==> config.mk <==
export PLATFORM = asap7
export DESIGN_NAME = vdp_cpu_vram_port_flat
export DESIGN_NICKNAME = d
export VERILOG_FILES = /design/src/rtl/vdp_cpu_vram_port_if.sv /design/src/rtl/vdp_cpu_vram_port.sv /design/src/flat_wrapper.sv
export SDC_FILE = /design/constraint.sdc
export NUM_CORES = 1
export LEC_CHECK = 0
export BUFFER_PORTS_ARGS = -buffer_cell BUFx4_ASAP7_75t_R
export CAP_MARGIN = 10
export CELL_PAD_IN_SITES_DETAIL_PLACEMENT = 1
export CELL_PAD_IN_SITES_GLOBAL_PLACEMENT = 2
export CORE_MARGIN = 2
export CORE_UTILIZATION = 36
export CORNER = BC
export DETAILED_ROUTE_END_ITERATION = 8
export PLACE_DENSITY_LB_ADDON = 0.1
export SKIP_LAST_GASP = 1
export SLEW_MARGIN = 20
export SYNTH_ARGS = -nofsm -noshare
export SYNTH_HDL_FRONTEND = slang
export SYNTH_SLANG_ARGS = --single-unit
==> constraint.sdc <==
# times in ps, capacitances in fF
create_clock -name CLK21M -period 247 [get_ports CLK21M]
set_clock_uncertainty 5 [all_clocks]
set_input_delay 0 -clock CLK21M [delete_from_list [all_inputs] [get_ports CLK21M]]
set_output_delay 0 -clock CLK21M [all_outputs]
set_load 5 [all_outputs]
==> src/rtl/vdp_cpu_vram_port_if.sv <==
// Toggle-handshake bus between the CPU VRAM port and the VRAM arbiter.
// master = CPU port side (issues requests), slave = arbiter side.
interface vdp_cpu_vram_port_if;
  logic [1:0]  DOTSTATE;
  logic [7:0]  PRAMDAT;
  logic        VDPVRAMWRACK;
  logic        VDPVRAMRDACK;
  logic        VDPVRAMADDRSETACK;
  logic        VDPVRAMREADINGR;
  logic [7:0]  VDPVRAMACCESSDATA;
  logic [16:0] VDPVRAMACCESSADDRTMP;
  logic        VDPVRAMWRREQ;
  logic        VDPVRAMRDREQ;
  logic        VDPVRAMADDRSETREQ;
  logic        VDPVRAMREADINGA;

  modport master (
    input  DOTSTATE, PRAMDAT, VDPVRAMWRACK, VDPVRAMRDACK, VDPVRAMADDRSETACK, VDPVRAMREADINGR,
    output VDPVRAMACCESSDATA, VDPVRAMACCESSADDRTMP, VDPVRAMWRREQ, VDPVRAMRDREQ,
           VDPVRAMADDRSETREQ, VDPVRAMREADINGA
  );

  modport slave (
    output DOTSTATE, PRAMDAT, VDPVRAMWRACK, VDPVRAMRDACK, VDPVRAMADDRSETACK, VDPVRAMREADINGR,
    input  VDPVRAMACCESSDATA, VDPVRAMACCESSADDRTMP, VDPVRAMWRREQ, VDPVRAMRDREQ,
           VDPVRAMADDRSETREQ, VDPVRAMREADINGA
  );
endinterface

==> src/rtl/vdp_cpu_vram_port.sv <==
// CPU #98/#99 front end of the VRAM arbiter: toggles appear one cycle after cpu_req.
// No backpressure on #99; #98 accesses made while cpu_wait is high are dropped.
module vdp_cpu_vram_port (
  input  logic                       CLK21M,
  input  logic                       RESET,
  input  logic                       cpu_req,
  input  logic                       cpu_wr,
  input  logic                       cpu_port,
  input  logic [7:0]                 cpu_dbi,
  input  logic                       status_rd,
  input  logic [2:0]                 reg_r14,
  output logic [7:0]                 cpu_dbo,
  output logic                       cpu_wait,
  output logic                       reg_wr,
  output logic [5:0]                 reg_num,
  output logic [7:0]                 reg_data,
  vdp_cpu_vram_port_if.master        vram
);

  typedef enum logic {ADDR_LO, ADDR_HI} ctl_state_t;

  ctl_state_t state, state_nxt;
  logic [7:0] latch_lo;
  logic       latch_en, addr_set, rd_setup, reg_set;
  logic       dp_wr, dp_rd, capture;

  assign cpu_wait = (vram.VDPVRAMWRREQ      != vram.VDPVRAMWRACK) |
                    (vram.VDPVRAMRDREQ      != vram.VDPVRAMRDACK) |
                    (vram.VDPVRAMADDRSETREQ != vram.VDPVRAMADDRSETACK);

  assign dp_wr   = cpu_req & ~cpu_port &  cpu_wr & ~cpu_wait;
  assign dp_rd   = cpu_req & ~cpu_port & ~cpu_wr & ~cpu_wait;
  assign capture = (vram.DOTSTATE == 2'b01) & (vram.VDPVRAMREADINGR != vram.VDPVRAMREADINGA);

  always_ff @(posedge CLK21M or posedge RESET) begin
    if (RESET) state <= ADDR_LO;
    else       state <= state_nxt;
  end

  always_comb begin
    state_nxt = state;
    latch_en  = 1'b0;
    addr_set  = 1'b0;
    rd_setup  = 1'b0;
    reg_set   = 1'b0;
    if (cpu_req && cpu_port && cpu_wr) begin
      if (state == ADDR_LO) begin
        latch_en  = 1'b1;
        state_nxt = ADDR_HI;
      end else begin
        state_nxt = ADDR_LO;
        case (cpu_dbi[7:6])
          2'b00: begin addr_set = 1'b1; rd_setup = 1'b1; end
          2'b01: addr_set = 1'b1;
          2'b10: reg_set  = 1'b1;
          default: ;
        endcase
      end
    end
    // Status read or any data-port access resynchronises the byte pairing,
    // after a coincident #99 write has been acted on.
    if (status_rd || (cpu_req && !cpu_port)) state_nxt = ADDR_LO;
  end

  always_ff @(posedge CLK21M or posedge RESET) begin
    if (RESET) begin
      latch_lo                  <= 8'h00;
      cpu_dbo                   <= 8'h00;
      reg_wr                    <= 1'b0;
      reg_num                   <= 6'd0;
      reg_data                  <= 8'h00;
      vram.VDPVRAMACCESSDATA    <= 8'h00;
      vram.VDPVRAMACCESSADDRTMP <= 17'd0;
      vram.VDPVRAMWRREQ         <= 1'b0;
      vram.VDPVRAMRDREQ         <= 1'b0;
      vram.VDPVRAMADDRSETREQ    <= 1'b0;
      vram.VDPVRAMREADINGA      <= 1'b0;
    end else begin
      reg_wr <= reg_set;
      if (latch_en) latch_lo <= cpu_dbi;
      if (addr_set) begin
        vram.VDPVRAMACCESSADDRTMP <= {reg_r14, cpu_dbi[5:0], latch_lo};
        vram.VDPVRAMADDRSETREQ    <= ~vram.VDPVRAMADDRSETREQ;
      end
      if (rd_setup || dp_rd) vram.VDPVRAMRDREQ <= ~vram.VDPVRAMRDREQ;
      if (reg_set) begin
        reg_num  <= cpu_dbi[5:0];
        reg_data <= latch_lo;
      end
      if (dp_wr) begin
        vram.VDPVRAMACCESSDATA <= cpu_dbi;
        vram.VDPVRAMWRREQ      <= ~vram.VDPVRAMWRREQ;
      end
      // Fresh VRAM data wins over the write mirror when both land together.
      if (capture) begin
        cpu_dbo              <= vram.PRAMDAT;
        vram.VDPVRAMREADINGA <= vram.VDPVRAMREADINGR;
      end else if (dp_wr) begin
        cpu_dbo <= cpu_dbi;
      end
    end
  end

endmodule

==> src/flat_wrapper.sv <==
// flat-port wrapper written by rule: the top's interface ports become plain ports
module vdp_cpu_vram_port_flat 
  (CLK21M, RESET, cpu_req, cpu_wr, cpu_port, cpu_dbi, status_rd, reg_r14, cpu_dbo, cpu_wait, reg_wr, reg_num, reg_data, vram_DOTSTATE, vram_PRAMDAT, vram_VDPVRAMWRACK, vram_VDPVRAMRDACK, vram_VDPVRAMADDRSETACK, vram_VDPVRAMREADINGR, vram_VDPVRAMACCESSDATA, vram_VDPVRAMACCESSADDRTMP, vram_VDPVRAMWRREQ, vram_VDPVRAMRDREQ, vram_VDPVRAMADDRSETREQ, vram_VDPVRAMREADINGA);
  vdp_cpu_vram_port_if vram_i ();
  input  logic CLK21M;
  input  logic RESET;
  input  logic cpu_req;
  input  logic cpu_wr;
  input  logic cpu_port;
  input  logic [7:0] cpu_dbi;
  input  logic status_rd;
  input  logic [2:0] reg_r14;
  output logic [7:0] cpu_dbo;
  output logic cpu_wait;
  output logic reg_wr;
  output logic [5:0] reg_num;
  output logic [7:0] reg_data;
  input wire logic [$bits(vram_i.DOTSTATE)-1:0] vram_DOTSTATE;
  input wire logic [$bits(vram_i.PRAMDAT)-1:0] vram_PRAMDAT;
  input wire logic [$bits(vram_i.VDPVRAMWRACK)-1:0] vram_VDPVRAMWRACK;
  input wire logic [$bits(vram_i.VDPVRAMRDACK)-1:0] vram_VDPVRAMRDACK;
  input wire logic [$bits(vram_i.VDPVRAMADDRSETACK)-1:0] vram_VDPVRAMADDRSETACK;
  input wire logic [$bits(vram_i.VDPVRAMREADINGR)-1:0] vram_VDPVRAMREADINGR;
  output wire logic [$bits(vram_i.VDPVRAMACCESSDATA)-1:0] vram_VDPVRAMACCESSDATA;
  output wire logic [$bits(vram_i.VDPVRAMACCESSADDRTMP)-1:0] vram_VDPVRAMACCESSADDRTMP;
  output wire logic [$bits(vram_i.VDPVRAMWRREQ)-1:0] vram_VDPVRAMWRREQ;
  output wire logic [$bits(vram_i.VDPVRAMRDREQ)-1:0] vram_VDPVRAMRDREQ;
  output wire logic [$bits(vram_i.VDPVRAMADDRSETREQ)-1:0] vram_VDPVRAMADDRSETREQ;
  output wire logic [$bits(vram_i.VDPVRAMREADINGA)-1:0] vram_VDPVRAMREADINGA;
  assign vram_i.DOTSTATE = vram_DOTSTATE;
  assign vram_i.PRAMDAT = vram_PRAMDAT;
  assign vram_i.VDPVRAMWRACK = vram_VDPVRAMWRACK;
  assign vram_i.VDPVRAMRDACK = vram_VDPVRAMRDACK;
  assign vram_i.VDPVRAMADDRSETACK = vram_VDPVRAMADDRSETACK;
  assign vram_i.VDPVRAMREADINGR = vram_VDPVRAMREADINGR;
  assign vram_VDPVRAMACCESSDATA = vram_i.VDPVRAMACCESSDATA;
  assign vram_VDPVRAMACCESSADDRTMP = vram_i.VDPVRAMACCESSADDRTMP;
  assign vram_VDPVRAMWRREQ = vram_i.VDPVRAMWRREQ;
  assign vram_VDPVRAMRDREQ = vram_i.VDPVRAMRDREQ;
  assign vram_VDPVRAMADDRSETREQ = vram_i.VDPVRAMADDRSETREQ;
  assign vram_VDPVRAMREADINGA = vram_i.VDPVRAMREADINGA;
  vdp_cpu_vram_port u_core (.CLK21M(CLK21M), .RESET(RESET), .cpu_req(cpu_req), .cpu_wr(cpu_wr), .cpu_port(cpu_port), .cpu_dbi(cpu_dbi), .status_rd(status_rd), .reg_r14(reg_r14), .cpu_dbo(cpu_dbo), .cpu_wait(cpu_wait), .reg_wr(reg_wr), .reg_num(reg_num), .reg_data(reg_data), .vram(vram_i));
endmodule
==> results.txt, run 1 <==
Across the VDD grid, the largest voltage drop is 9150 uV. Data on the critical path arrives at its endpoint at 235 ps. Cell internal power was estimated by the tool at 0.914 mW.

Before CTS, the worst setup slack after placement is 55.6 ps. The distinct cell type count of the synthesized netlist came out at 29. The floorplan step defined a die boundary enclosing 220 sq um. The half-perimeter wire length after detailed placement was 719 um; the fraction of M4 tracks used by global routing was 3.18%. 84 I/O pins were placed.

The routed design has 1030 um of wire. Combinational logic burns 40.9% of the power. The logs give 5.74% for the total track usage and 0 for the antenna violation net count after detailed routing. The most used flip-flop cell after synthesis was DFFASRHQNx1_ASAP7_75t_R.

TritonCTS built the clock tree. The transition time of the tightest slew-check pin works out to 122 ps. The worst hold path passes through 5 cells. The worst setup path is captured at a flip-flop. The port buffer count was 83; the M2 layer usage reported by global route was 11.9%. The DRC violations left was 0.

Startpoint type of the worst setup path: a flip-flop. Measured along the y axis, the die boundary spans 14.8 um. In this run the deepest clock path goes through 2 buffers. In this run the tightest slew margin relative to its limit is 62.0%. The number of global-route vias before repair is 3,215, and the CTS buffer count is 9. Setup violations remaining at the end of the flow were counted as 0.

The average wire per standard cell came out at 1.76 um. The class of the most critical setup path is reg -> reg. 0 antenna diodes ended up in the layout. In this run the power spent charging and discharging nets is 0.480 mW. The summed negative setup slack over all endpoints is 0 ps, and the final count of pins violating max slew is 0. After global routing, the most crowded layer is M2. The number of failing hold endpoints at the final stage came out at 0. The initial utilization of the core area, before any placement, comes to 37.4%. For the slack of the critical path, the log shows 39.4 ps. The total power per unit cell area came out at 22,300 nW/um^2. The required time of the critical path came out at 275 ps.

The min-delay analysis places its worst path in the category in -> reg. In the final layout, the share of cells above drive strength 1 is 48.5%. For the fraction of the yosys area taken by sequential cells, the log shows 54.7%.

The H-tree was split into 3 levels. Of all nets on the critical path, the largest fanout is 18. In the layout the commonest cells are 92 x BUFx4_ASAP7_75t_R, 85 x BUFx2_ASAP7_75t_R, 61 x DFFASRHQNx1_ASAP7_75t_R, 61 x TIEHIx1_ASAP7_75t_R, 59 x INVx1_ASAP7_75t_R.

The post-synthesis cell count came out at 273. The proportion of total power due to net switching was 34.4%. The critical path goes through XNOR2x1 -> OR5x1 -> BUFx3 -> AOI221x1 -> AO21x1 -> BUFx2.

The master of the slowest instance on the critical path is DFFASRHQNx1_ASAP7_75t_R. The cell sitting at the root of the clock tree is a BUFx4_ASAP7_75t_R. The clock reaches the later pin of the worst-skew pair after 45 ps. The number of gates resized after CTS was 0. In the global route stage, M3 resource usage came out at 10.6%. Register clock-pin slew on the reported worst setup and hold paths: 15 ps.

The run finished with clean final reports. Summing over every cut layer, the via total after detailed routing is 3,238. The clock network accounts for 22.9% of the total power. In the finished design, the share of the clock period the worst path needs comes to 84.1%. The largest single stage delay on the critical path is 56 ps. The largest net degree at the start of global routing is 50, and the number of buffers and inverters on the critical path is 2. At the end of the flow, the number of nets in the layout was 533.

The number of cells on the worst reg-to-reg path is 6. The logic depth of the worst path, buffers included was 6; the total of warnings raised by yosys was 1. Sequential cells burn 36.2% of the power. Setup repair after global routing left no endpoint under its margin. The kind of cell with the highest combined delay along the critical path is flip-flops. Timing would allow up to 4820 MHz. The initial DRC count is 121, and the CTS sink count is 61. The detailed-router iteration count before antenna repair was 4; the wire length of the first global-routing pass was 1640 um. Dividing the detail-routed via count by the number of cells gives 5.54.

The average instance in the mapped netlist occupies 0.155 sq um. After synthesis the netlist holds a flip-flop and latch count of 61. Once layout is complete, the utilization of the core stands at 55.4%.

Measured along the x axis, the die boundary spans 14.8 um. Across the run, the number of max-cap violations was 0. The library cell used most frequently in the layout, excluding fill and tap cells, is BUFx4_ASAP7_75t_R.

For the static leakage power, the log shows 33.8 nW. The floorplan has 39 rows. Summed over all layers, the global routing overflow is 0. The synthesis-to-layout area growth is 48.2%, and the core footprint is 113 sq um. Of all flip-flops after synthesis, the portion carrying an async set or reset was 100%. The worst path in the final design needs a cycle of 208 ps, including I/O delays and setup. The cell area that synthesis handed to floorplanning was 42.3 sq um. The placer's final routability congestion estimate is 0.533.
==> power groups by stage <==
| stage | sequential, mW | clock, mW | combinational, mW |
|---|---|---|---|
| after global placement | 0.513 | 0 | 0.521 |
| after floorplan | 0.506 | 0 | 0.347 |
| after detailed placement | 0.513 | 0 | 0.525 |
| after CTS | 0.506 | 0.323 | 0.575 |
| after global routing | 0.511 | 0.336 | 0.596 |
| final | 0.505 | 0.319 | 0.570 |
==> registers in the layout, summed over array words and instances, names as in the netlist, 6 cells and up <==
register,cells
u_core.vram.VDPVRAMACCESSADDRTMP,17
u_core.vram.VDPVRAMACCESSDATA,8
u_core.latch_lo,8
u_core.cpu_dbo,8
u_core.reg_data,8
u_core.reg_num,6
==> worst register-to-register path: stages, from the launching register on <==
cell and delay (ps):
DFFASRHQNx1_ASAP7_75t_R 56, XNOR2x1_ASAP7_75t_R 23, OR5x1_ASAP7_75t_R 33, BUFx3_ASAP7_75t_R 30, AOI221x1_ASAP7_75t_R 21, AO21x1_ASAP7_75t_R 15, BUFx2_ASAP7_75t_R 13
==> synth_stat cells, drive strengths merged, types with 2 or more instances <==
cell type	number	area share (%)
DFFASRHQN	61	55
INV	61	6.5
OA21	43	10
NAND2	39	8.3
BUF	12	3.1
AO21	9	1.9
NOR2	8	1.7
AOI221	7	3.4
AOI22	7	2.4
XNOR2	7	2.8
AND3	4	0.83
OR2	3	0.62
XOR2	3	1.1
OR5	2	0.59
==> final timing paths <==
kind	from	slack, ps	end
max in group asynchronous	RESET	182	u_core.cpu_dbo[4]$_DFFE_PP0P_
setup reg to reg	u_core.vram.VDPVRAMRDREQ$_DFFE_PP0P_	39	u_core.cpu_dbo[1]$_DFFE_PP0P_
min in group asynchronous	RESET	10	u_core.vram.VDPVRAMACCESSADDRTMP[7]$_DFFE_PP0P_
setup / recovery	u_core.vram.VDPVRAMRDREQ$_DFFE_PP0P_	39	u_core.cpu_dbo[1]$_DFFE_PP0P_
hold / removal	vram_PRAMDAT[1]	2	u_core.cpu_dbo[1]$_DFFE_PP0P_
hold reg to reg	u_core.vram.VDPVRAMACCESSDATA[1]$_DFFE_PP0P_	34	u_core.vram.VDPVRAMACCESSDATA[1]$_DFFE_PP0P_
==> metrics by stage <==
step | cells | instance area, sq um | hold slack [ps] | total power [mW]
after global routing | 585 | 62.7 | 0.0849 | 1.44
after detailed placement | 486 | 54.7 | 8.03 | 1.04
after global placement | 486 | 54.7 | 7.79 | 1.03
after CTS | 583 | 62.5 | 0.0494 | 1.40
final | 585 | 62.7 | 1.83 | 1.39
after floorplan | 333 | 44.9 | -9.34 | 0.853
==> layer usage <==
metal	share of wire [%]	wire, um	vias up
M1	-	-	1247
M2	38	392	1771
M3	45	466	163
M4	11	112	57
M5	5.5	57	0
M6	0	0	0
M7	0	0	-
==> layout make-up <==
class	instances	area (sq um)
fill	827	50.5
tie	61	2.67
clock buffer	14	1.76
timing repair buffer	170	14.9
clock inverter	2	0.146
tap	78	2.27
sequential	61	23.1
inverter	61	2.76
multi-input combinational	138	15.0
==> timing repair <==
action	CTS	global route
hold buffers	81	2
setup buffers	0	0
endpoints found under the hold margin	55	2
==> kinds of logic (layout without fill, tap and decap cells) <==
family,Yosys count,after routing,synth area share (%)
buf+inv,73,247,9.59
compound gates,68,68,18.7
flops,61,61,54.7
simple gates,60,60,13.0
xor+xnor,10,10,3.93
other cells,1,61,0.103
Note: power is estimated with default switching activity, not from simulation.
==> run 2: changes to the inputs <==
- ABC_AREA: not set -> 1
- CORE_UTILIZATION: 36 -> 35
- clock period: 247 -> 210 ps (I/O delays scaled with it)
==> run 2 against run 1 <==
Clock-buffer cell count is the same; critical endpoint is now u_core.vram.VDPVRAMACCESSDATA[4]$_DFFE_PP0P_; sequential power grew 6.1%; cell area grew 3.9%.
==> results.txt, run 2 <==
STA puts the critical path data required time at 236 ps. The initial DRC count was 80; the core footprint was 125 sq um. From bottom edge to top edge, the die measures 15.4 um. At the worst endpoint, the arrival time is 204 ps. With fillers left out, the area of the finished cells amounts to 65.1 sq um. In the synthesized netlist, the cells that appear most often are 75 x INVx1_ASAP7_75t_R, 61 x DFFASRHQNx1_ASAP7_75t_R, 45 x NOR2x1_ASAP7_75t_R, 35 x NAND2x1_ASAP7_75t_R, 32 x OAI21x1_ASAP7_75t_R. Length of routed M4 wiring: 109 um. The launch point of the worst path was u_core.vram.VDPVRAMWRREQ$_DFFE_PP0P_.

The count of buffers added on input and output ports is 83. The startpoint of the worst-slack reg-to-reg timing path was u_core.vram.VDPVRAMWRREQ$_DFFE_PP0P_. The DRC violations left was 0; the share of async-settable or async-resettable flops after synthesis was 100%. Relative slew slack: 67.1%. Leaving out fill and tap cells, the most frequent cell in the layout is BUFx4_ASAP7_75t_R. The first global-routing pass estimated 1750 um of wire. The tools report the reg-to-reg critical path endpoint as u_core.vram.VDPVRAMACCESSDATA[4]$_DFFE_PP0P_. The final count of pins violating max slew is 0, and the total power per unit cell area is 23,300 nW/um^2. Each instance of the synthesized netlist takes up on average 0.141 sq um. Once detail routing completed, the nets flagged for antenna violations numbered 0.

Counting tap cells, the placed design contains a total of 546 instances. The worst setup path is launched from a flip-flop. After synthesis, the netlist uses 20 different library cells. The tool flagged a number of max-cap violations equal to 0. IR analysis of the VDD net gives a maximum drop of 8780 uV. In the routed layout, each cell is associated on average with a via count of 5.34. The routed design could run at a clock period as short as 178 ps.

In this run the static leakage power is 34.1 nW. 84 I/O pins were placed. Share of the synthesized area in the top cell type: 50.9%. Setup repair after global routing left no endpoint under its margin.

Derived from the worst setup path, the maximum achievable clock frequency is 5610 MHz. The tools report the cell at the root of the clock tree as BUFx4_ASAP7_75t_R. The fraction of the yosys area taken by sequential cells is 50.9%. STA classifies the critical path endpoint as a flip-flop. Once the floorplan was initialized, standard cells occupied 36.3% of the core. The synthesis-to-layout area growth came out at 43.5%. More flip-flops sit in one register than any other, and that register is u_core.vram.VDPVRAMACCESSADDRTMP. The setup-violating endpoint count in the final report was 0.

In the post-synthesis netlist, the cell with the most instances is INVx1_ASAP7_75t_R. Fill cells in the final layout number 920. The critical path is of the reg -> reg type. Dividing the final minimum period by the clock period gives 84.9%. Share of post-route cells with drive strength above 1: 34.3%. Total placed instance area: 59.0 sq um. Entering global routing, the biggest net connects 36 pins. In the synthesized netlist the dominant register cell turns out to be DFFASRHQNx1_ASAP7_75t_R. After detailed routing, the M3 layer carries 536 um of wire. After synthesis, the cell types taking the most area are DFFASRHQNx1_ASAP7_75t_R 51%, NOR2x1_ASAP7_75t_R 8.7%, OAI21x1_ASAP7_75t_R 8.2%, INVx1_ASAP7_75t_R 7.2%, NAND2x1_ASAP7_75t_R 6.7%. The post-route non-filler standard cell count was 624; the number of cells on the worst reg-to-reg path was 6. The routed design has 1100 um of wire.

Class of the worst hold path: in -> reg. Cell type contributing the most total cell area after synthesis: DFFASRHQNx1_ASAP7_75t_R. For the total of warnings raised by yosys, the log shows 1. The number of global-route vias before repair is 3,339, and the netlist area before placement is 45.4 sq um.

The register with the most flip-flops in the layout has 17 of them. The die covers 237 sq um. Detailed-router iteration count before antenna repair: 4. Setup slack on the worst reg-to-reg path comes out at 32 ps. TritonCTS built the clock tree. The clock latency of the later-clocked register in the worst-skew pair was 45 ps; the synthesis-stage register bit count was 61. From left edge to right edge, the die measures 15.4 um. After global routing the overflow that remains totals 0. The initialized floorplan defines 41 standard-cell rows. The CTS buffer count is 9, and the total inserted antenna cells is 0. The tools report the startpoint of the worst hold path as reg_r14[1]. Global routing used 5.92% of the available tracks across all layers. The critical path ends at u_core.vram.VDPVRAMACCESSDATA[4]$_DFFE_PP0P_.

The half-perimeter wire length after detailed placement was 818 um; the summed negative setup slack over all endpoints was 0 ps. For this block, the via count after detailed routing is 3,335. The flow ran to the end, and the final reports show no timing, DRC or antenna violations. CTS built an H-tree with a depth of 3. The register clock-pin slew on the reported worst setup and hold paths came out at 16 ps. The congestion estimate from routability-driven global placement came to 0.514. The transition time of the tightest slew-check pin was 105 ps. The top cell types in the final layout, fill and taps aside, are 92 x BUFx4_ASAP7_75t_R, 74 x INVx1_ASAP7_75t_R, 67 x BUFx2_ASAP7_75t_R. After detailed routing, the average wire length per cell comes to 1.76 um. The clock drives 61 sinks. In the final design database the tool counted 569 nets. The tools report the post-synthesis cell count as 322. The number of failing hold endpoints at the final stage was 0; the sum of routed wire segments on M2 was 402 um. For the buffer levels on the longest clock path, the log shows 2. The biggest fanout along the worst timing path works out to 16.
[run 2: cell count changes in the layout (fill, tap and decap cells not counted), moves of 10 or more]
cell and change:
NOR2x1_ASAP7_75t_R +37, OAI21x1_ASAP7_75t_R +32, BUFx2_ASAP7_75t_R -18, INVx1_ASAP7_75t_R +15
NAND3x1_ASAP7_75t_R +10, OA21x2_ASAP7_75t_R -42, AO21x1_ASAP7_75t_R +18
[run 2: cells by family after synthesis]
| family | after synthesis | share of synthesized area (%) |
|---|---|---|
| compound gates | 67 | 15.5 |
| other cells | 1 | 0.0964 |
| simple gates | 97 | 20.7 |
| buf+inv | 86 | 9.19 |
| flops | 61 | 50.9 |
| xor+xnor | 10 | 3.53 |
[run 2: area by class of cell]
class | instances | area (sq um) | share of cell area, %
clock buffers | 14 | 1.44 | 2.22
clock inverters | 1 | 0.0729 | 0.112
inverters | 77 | 3.48 | 5.35
multi-input cells | 174 | 18.1 | 27.7
flip-flops and latches | 61 | 23.1 | 35.5
well taps | 82 | 2.39 | 3.67
tie cells | 61 | 2.67 | 4.10
repair buffers | 154 | 13.9 | 21.3
[run 2: stage by stage]
step | utilization (%) | setup slack, ps | total power [mW] | hold WS, ps
finish | 52.1 | 31.7 | 1.52 | 1.73
global route | 52.1 | 26.0 | 1.58 | 0.637
CTS | 52.1 | 31.6 | 1.54 | 0.868
detailed placement | 47.2 | 34.8 | 1.19 | 15.6
global placement | 47.2 | 38.5 | 1.18 | 15.6
floorplan | - | 22.7 | 0.973 | -2.08
[run 2: worst min-delay path by stage]
stage	endpoint	slack [ps]	depth (start not counted)
floorplan	u_core.vram.VDPVRAMACCESSADDRTMP[10]$_DFFE_PP0P_	-2	1
global placement	u_core.vram.VDPVRAMACCESSADDRTMP[16]$_DFFE_PP0P_	16	2
detailed placement	u_core.vram.VDPVRAMACCESSADDRTMP[14]$_DFFE_PP0P_	16	2
CTS	u_core.vram.VDPVRAMACCESSDATA[7]$_DFFE_PP0P_	0.9	5
global route	u_core.vram.VDPVRAMACCESSADDRTMP[15]$_DFFE_PP0P_	0.6	5
finish	u_core.vram.VDPVRAMACCESSADDRTMP[15]$_DFFE_PP0P_	2	5
[run 2: critical path: stages, from the launching register on]
cell and delay (ps):
DFFASRHQNx1_ASAP7_75t_R 54, XNOR2x2_ASAP7_75t_R 25, NOR2x1_ASAP7_75t_R 10, NAND3x1_ASAP7_75t_R 15
BUFx3_ASAP7_75t_R 32, NAND2x1_ASAP7_75t_R 13, OAI21x1_ASAP7_75t_R 7
[run 2: routing by layer]
metal  track usage [%]  part of all wire, %
M7                   0                    0
M5                2.13                  4.6
M4                3.02                  9.9
M3                11.9                   49
M2                12.0                   37
M6                   0                    0
[run 2: timing repair]
action | in CTS | in global routing
gates resized for setup | 0 | 0
hold endpoints to repair | 69 | 0
setup buffers | 0 | 0
hold buffers | 63 | 0
[run 2: power breakdown]
group | leakage (nW) | switching [mW] | internal, mW
combinational | 26.0 | 0.370 | 0.301
clock | 1.14 | 0.153 | 0.160
sequential | 7.01 | 0.0494 | 0.487
total | 34.1 | 0.572 | 0.948
==> run 3: changes to the inputs <==
- clock period: 210 -> 180 ps (I/O delays scaled with it)
==> run 3 against run 2 <==
Worst hold slack better by 0.69 ps; sequential cell count stayed put; first-iteration DRC count shrank 21%; fmax increased by 1.8%; combinational power is 19% higher; die area unchanged; via count increased by 3.3%; setup slack worse by 27 ps; sequential share of layout area fell by 1.0 points; clock-buffer cell count unchanged; power grew 22%; non-clock buffer count increased by 13; critical path type unchanged.
==> results.txt, run 3 (synthesis results as in run 2) <==
For this block, the routed nets add up to 1130 um of wire. Clock latency on the worst-skew pair, taken at its later pin, is 46 ps. The post-detailed-route via-to-cell ratio is 5.40, and the post-layout minimum cycle time is 175 ps.

The worst path meets setup with 4.83 ps of slack. The CTS buffer count was 9. Among the stages of the critical path, the cell type that occurs most often is NAND2x1_ASAP7_75t_R.

The via total after detailed routing was 3,445. The die area is 237 sq um. The initial DRC count is 63, and the final count of pins violating max slew is 0.

The cell count after placement is 551. On the worst path, the slowest cell contributes a delay of 46 ps. The tools report the combinational share of power as 43.0%. The final net count is 582, and the register clock-pin slew on the reported worst setup and hold paths is 16 ps. The run gives 1770 um as the wire length of the first global-routing pass.

In this run the clock root is driven by a BUFx4_ASAP7_75t_R. Fill cells in the final layout number 935. Of the cells placed in the final design, the portion with a size suffix greater than 1 is 36.2%. Measured along the x axis, the die boundary spans 15.4 um. The static leakage power is 36.2 nW, and the synthesis-to-layout area growth is 47.6%. Leaving out fill and tap cells, the most frequent cell in the layout is BUFx4_ASAP7_75t_R. The region available for standard cell placement spans 125 sq um. Timing-limited maximum frequency: 5710 MHz. After floorplanning, the core was divided into 41 placement rows. STA classifies the critical path endpoint as a flip-flop. STA classifies the critical path startpoint as a flip-flop. The congestion estimate from routability-driven global placement came to 0.523.

The die is 15.4 um tall. In this run the worst path has a maximum fanout of 12. The number of failing hold endpoints at the final stage was 0; the setup-violating endpoint count in the final report was 0.

The number of global-route vias before repair is 3,469. The tools report the antenna violation net count after detailed routing as 0. Summed over all nets, the switching power comes to 0.683 mW. Across the run, the number of max-cap violations was 0. The sequential cells in the finished layout cover a total of 23.1 sq um. Entering global routing, the biggest net connects 28 pins. Setup repair after global routing could not meet its margin everywhere. The number of buffers and inverters on the critical path is 3. The signal on the critical path passes through INVx1 -> NAND2x1 -> INVx1 -> NAND2x1 -> BUFx3 -> NAND2x1 -> OAI21x1.

The tools report the required time of the critical path as 207 ps. 84 I/O pins were placed. The completed layout was analyzed and its total power is 1.86 mW. The worst IR drop on VDD is 10,400 uV, and the transition time of the tightest slew-check pin is 53.8 ps.

More flip-flops sit in one register than any other, and that register is u_core.vram.VDPVRAMACCESSADDRTMP. Adding up every negative setup slack in the final design gives 0 ps. The largest individual stage delay along the critical path comes from the cell DFFASRHQNx1_ASAP7_75t_R.

Proportion of power drawn by the clock network: 23.3%. The flow ran to the end, and the final reports show no timing, DRC or antenna violations. In the routed design, unresolved DRC markers number 0. TritonCTS built the clock tree. Once the floorplan was initialized, standard cells occupied 36.3% of the core. The final hold slack was 2.42 ps. In this run, flip-flops and latches consume 33.7% of the power. The number of flip-flops in the largest register was 17. The total power per unit cell area is 27,700 nW/um^2.

In the layout the commonest cells are 93 x BUFx4_ASAP7_75t_R, 74 x INVx1_ASAP7_75t_R, 67 x BUFx2_ASAP7_75t_R. The CTS sink count was 61; the proportion of total power due to net switching was 36.8%. The average wire per standard cell is 1.77 um, and the relative slew slack is 83.2%. The total overflow left after global routing is 0. Dividing the final minimum period by the clock period gives 97.3%. Post-route non-filler standard cell count: 638. The first TritonRoute pass finished after 2 iterations. In the final layout, the multi-input gates occupy 18.1 sq um.

Grouping stages by cell kind, the critical path spends the most delay in buffers and inverters. The port buffer count was 83; the endpoint arrival time on the critical path was 202 ps. The placed instances occupy a cell area of 59.7 sq um.

With fillers left out, the area of the finished cells amounts to 67.0 sq um. The run gives 9.63 ps as the placement-stage worst setup slack. Internal power summed over all cells: 1.17 mW. The class of the worst hold path is in -> reg. Total track usage: 6.00%. Buffer levels on the longest clock path: 2.

The logs give 852 um for the half-perimeter wire length after detailed placement and 0 for the total inserted antenna cells. The number of H-tree levels was 3; the final standard cell utilization of the core was 53.6%. The setup path with the least slack is of type reg -> reg.
## run 3: cell types whose count changed in the layout (fill, tap and decap cells not counted), sizes merged
cell	before	now
INV	78	79
BUF	168	181
## run 3: layout make-up
type                    instances  share of cell area (%)
repair buffers                167                    22.9
clock inverters                 2                   0.239
well taps                      82                    3.57
tie cells                      61                    3.98
inverters                      77                    5.20
clock buffers                  14                    2.61
multi-input cells             174                    27.0
flip-flops and latches         61                    34.5
## run 3: routing by layer
layer / wire length, um / track usage (%)
M3: 573 / 12.5
M5: 56 / 2.46
M4: 111 / 3.14
M7: 0 / 0
M6: 0 / 0
M2: 387 / 11.3
## run 3: path summary, 6_finish.rpt
| path | from | to | slack, ps | cells after the start |
|---|---|---|---|---|
| max | u_core.state$_DFFE_PP0P_ | u_core.reg_num[3]$_DFFE_PP0P_ | 5 | 7 |
| min | cpu_req | u_core.state$_DFFE_PP0P_ | 2 | 4 |
| max reg2reg | u_core.state$_DFFE_PP0P_ | u_core.reg_num[3]$_DFFE_PP0P_ | 5 | 7 |
| min reg2reg | u_core.latch_lo[4]$_DFFE_PP0P_ | u_core.reg_data[4]$_DFFE_PP0P_ | 32 | 1 |
| max in group asynchronous | RESET | u_core.reg_wr$_DFF_PP0_ | 138 | 6 |
| min in group asynchronous | RESET | u_core.vram.VDPVRAMACCESSADDRTMP[0]$_DFFE_PP0P_ | 5 | 6 |
## run 3: repair_timing
item                                    in CTS  in global routing
gates resized for setup                      0                  3
hold buffers                                66                  0
endpoints found under the setup margin       0                  9
hold endpoints to repair                    83                  0
setup buffers                                0                  3
## run 3: tightest hold or removal path, cell delays in order
cell and delay, ps:
BUFx4_ASAP7_75t_R 16, AND3x1_ASAP7_75t_R 17, OA21x2_ASAP7_75t_R 20, BUFx2_ASAP7_75t_R 12
## run 3: power groups by stage
stage / clock (mW) / combinational, mW / sequential (mW)
global placement: 0 / 0.752 / 0.636
finish: 0.433 / 0.799 / 0.626
floorplan: 0 / 0.502 / 0.632
global route: 0.456 / 0.837 / 0.632
CTS: 0.440 / 0.798 / 0.628
detailed placement: 0 / 0.755 / 0.639
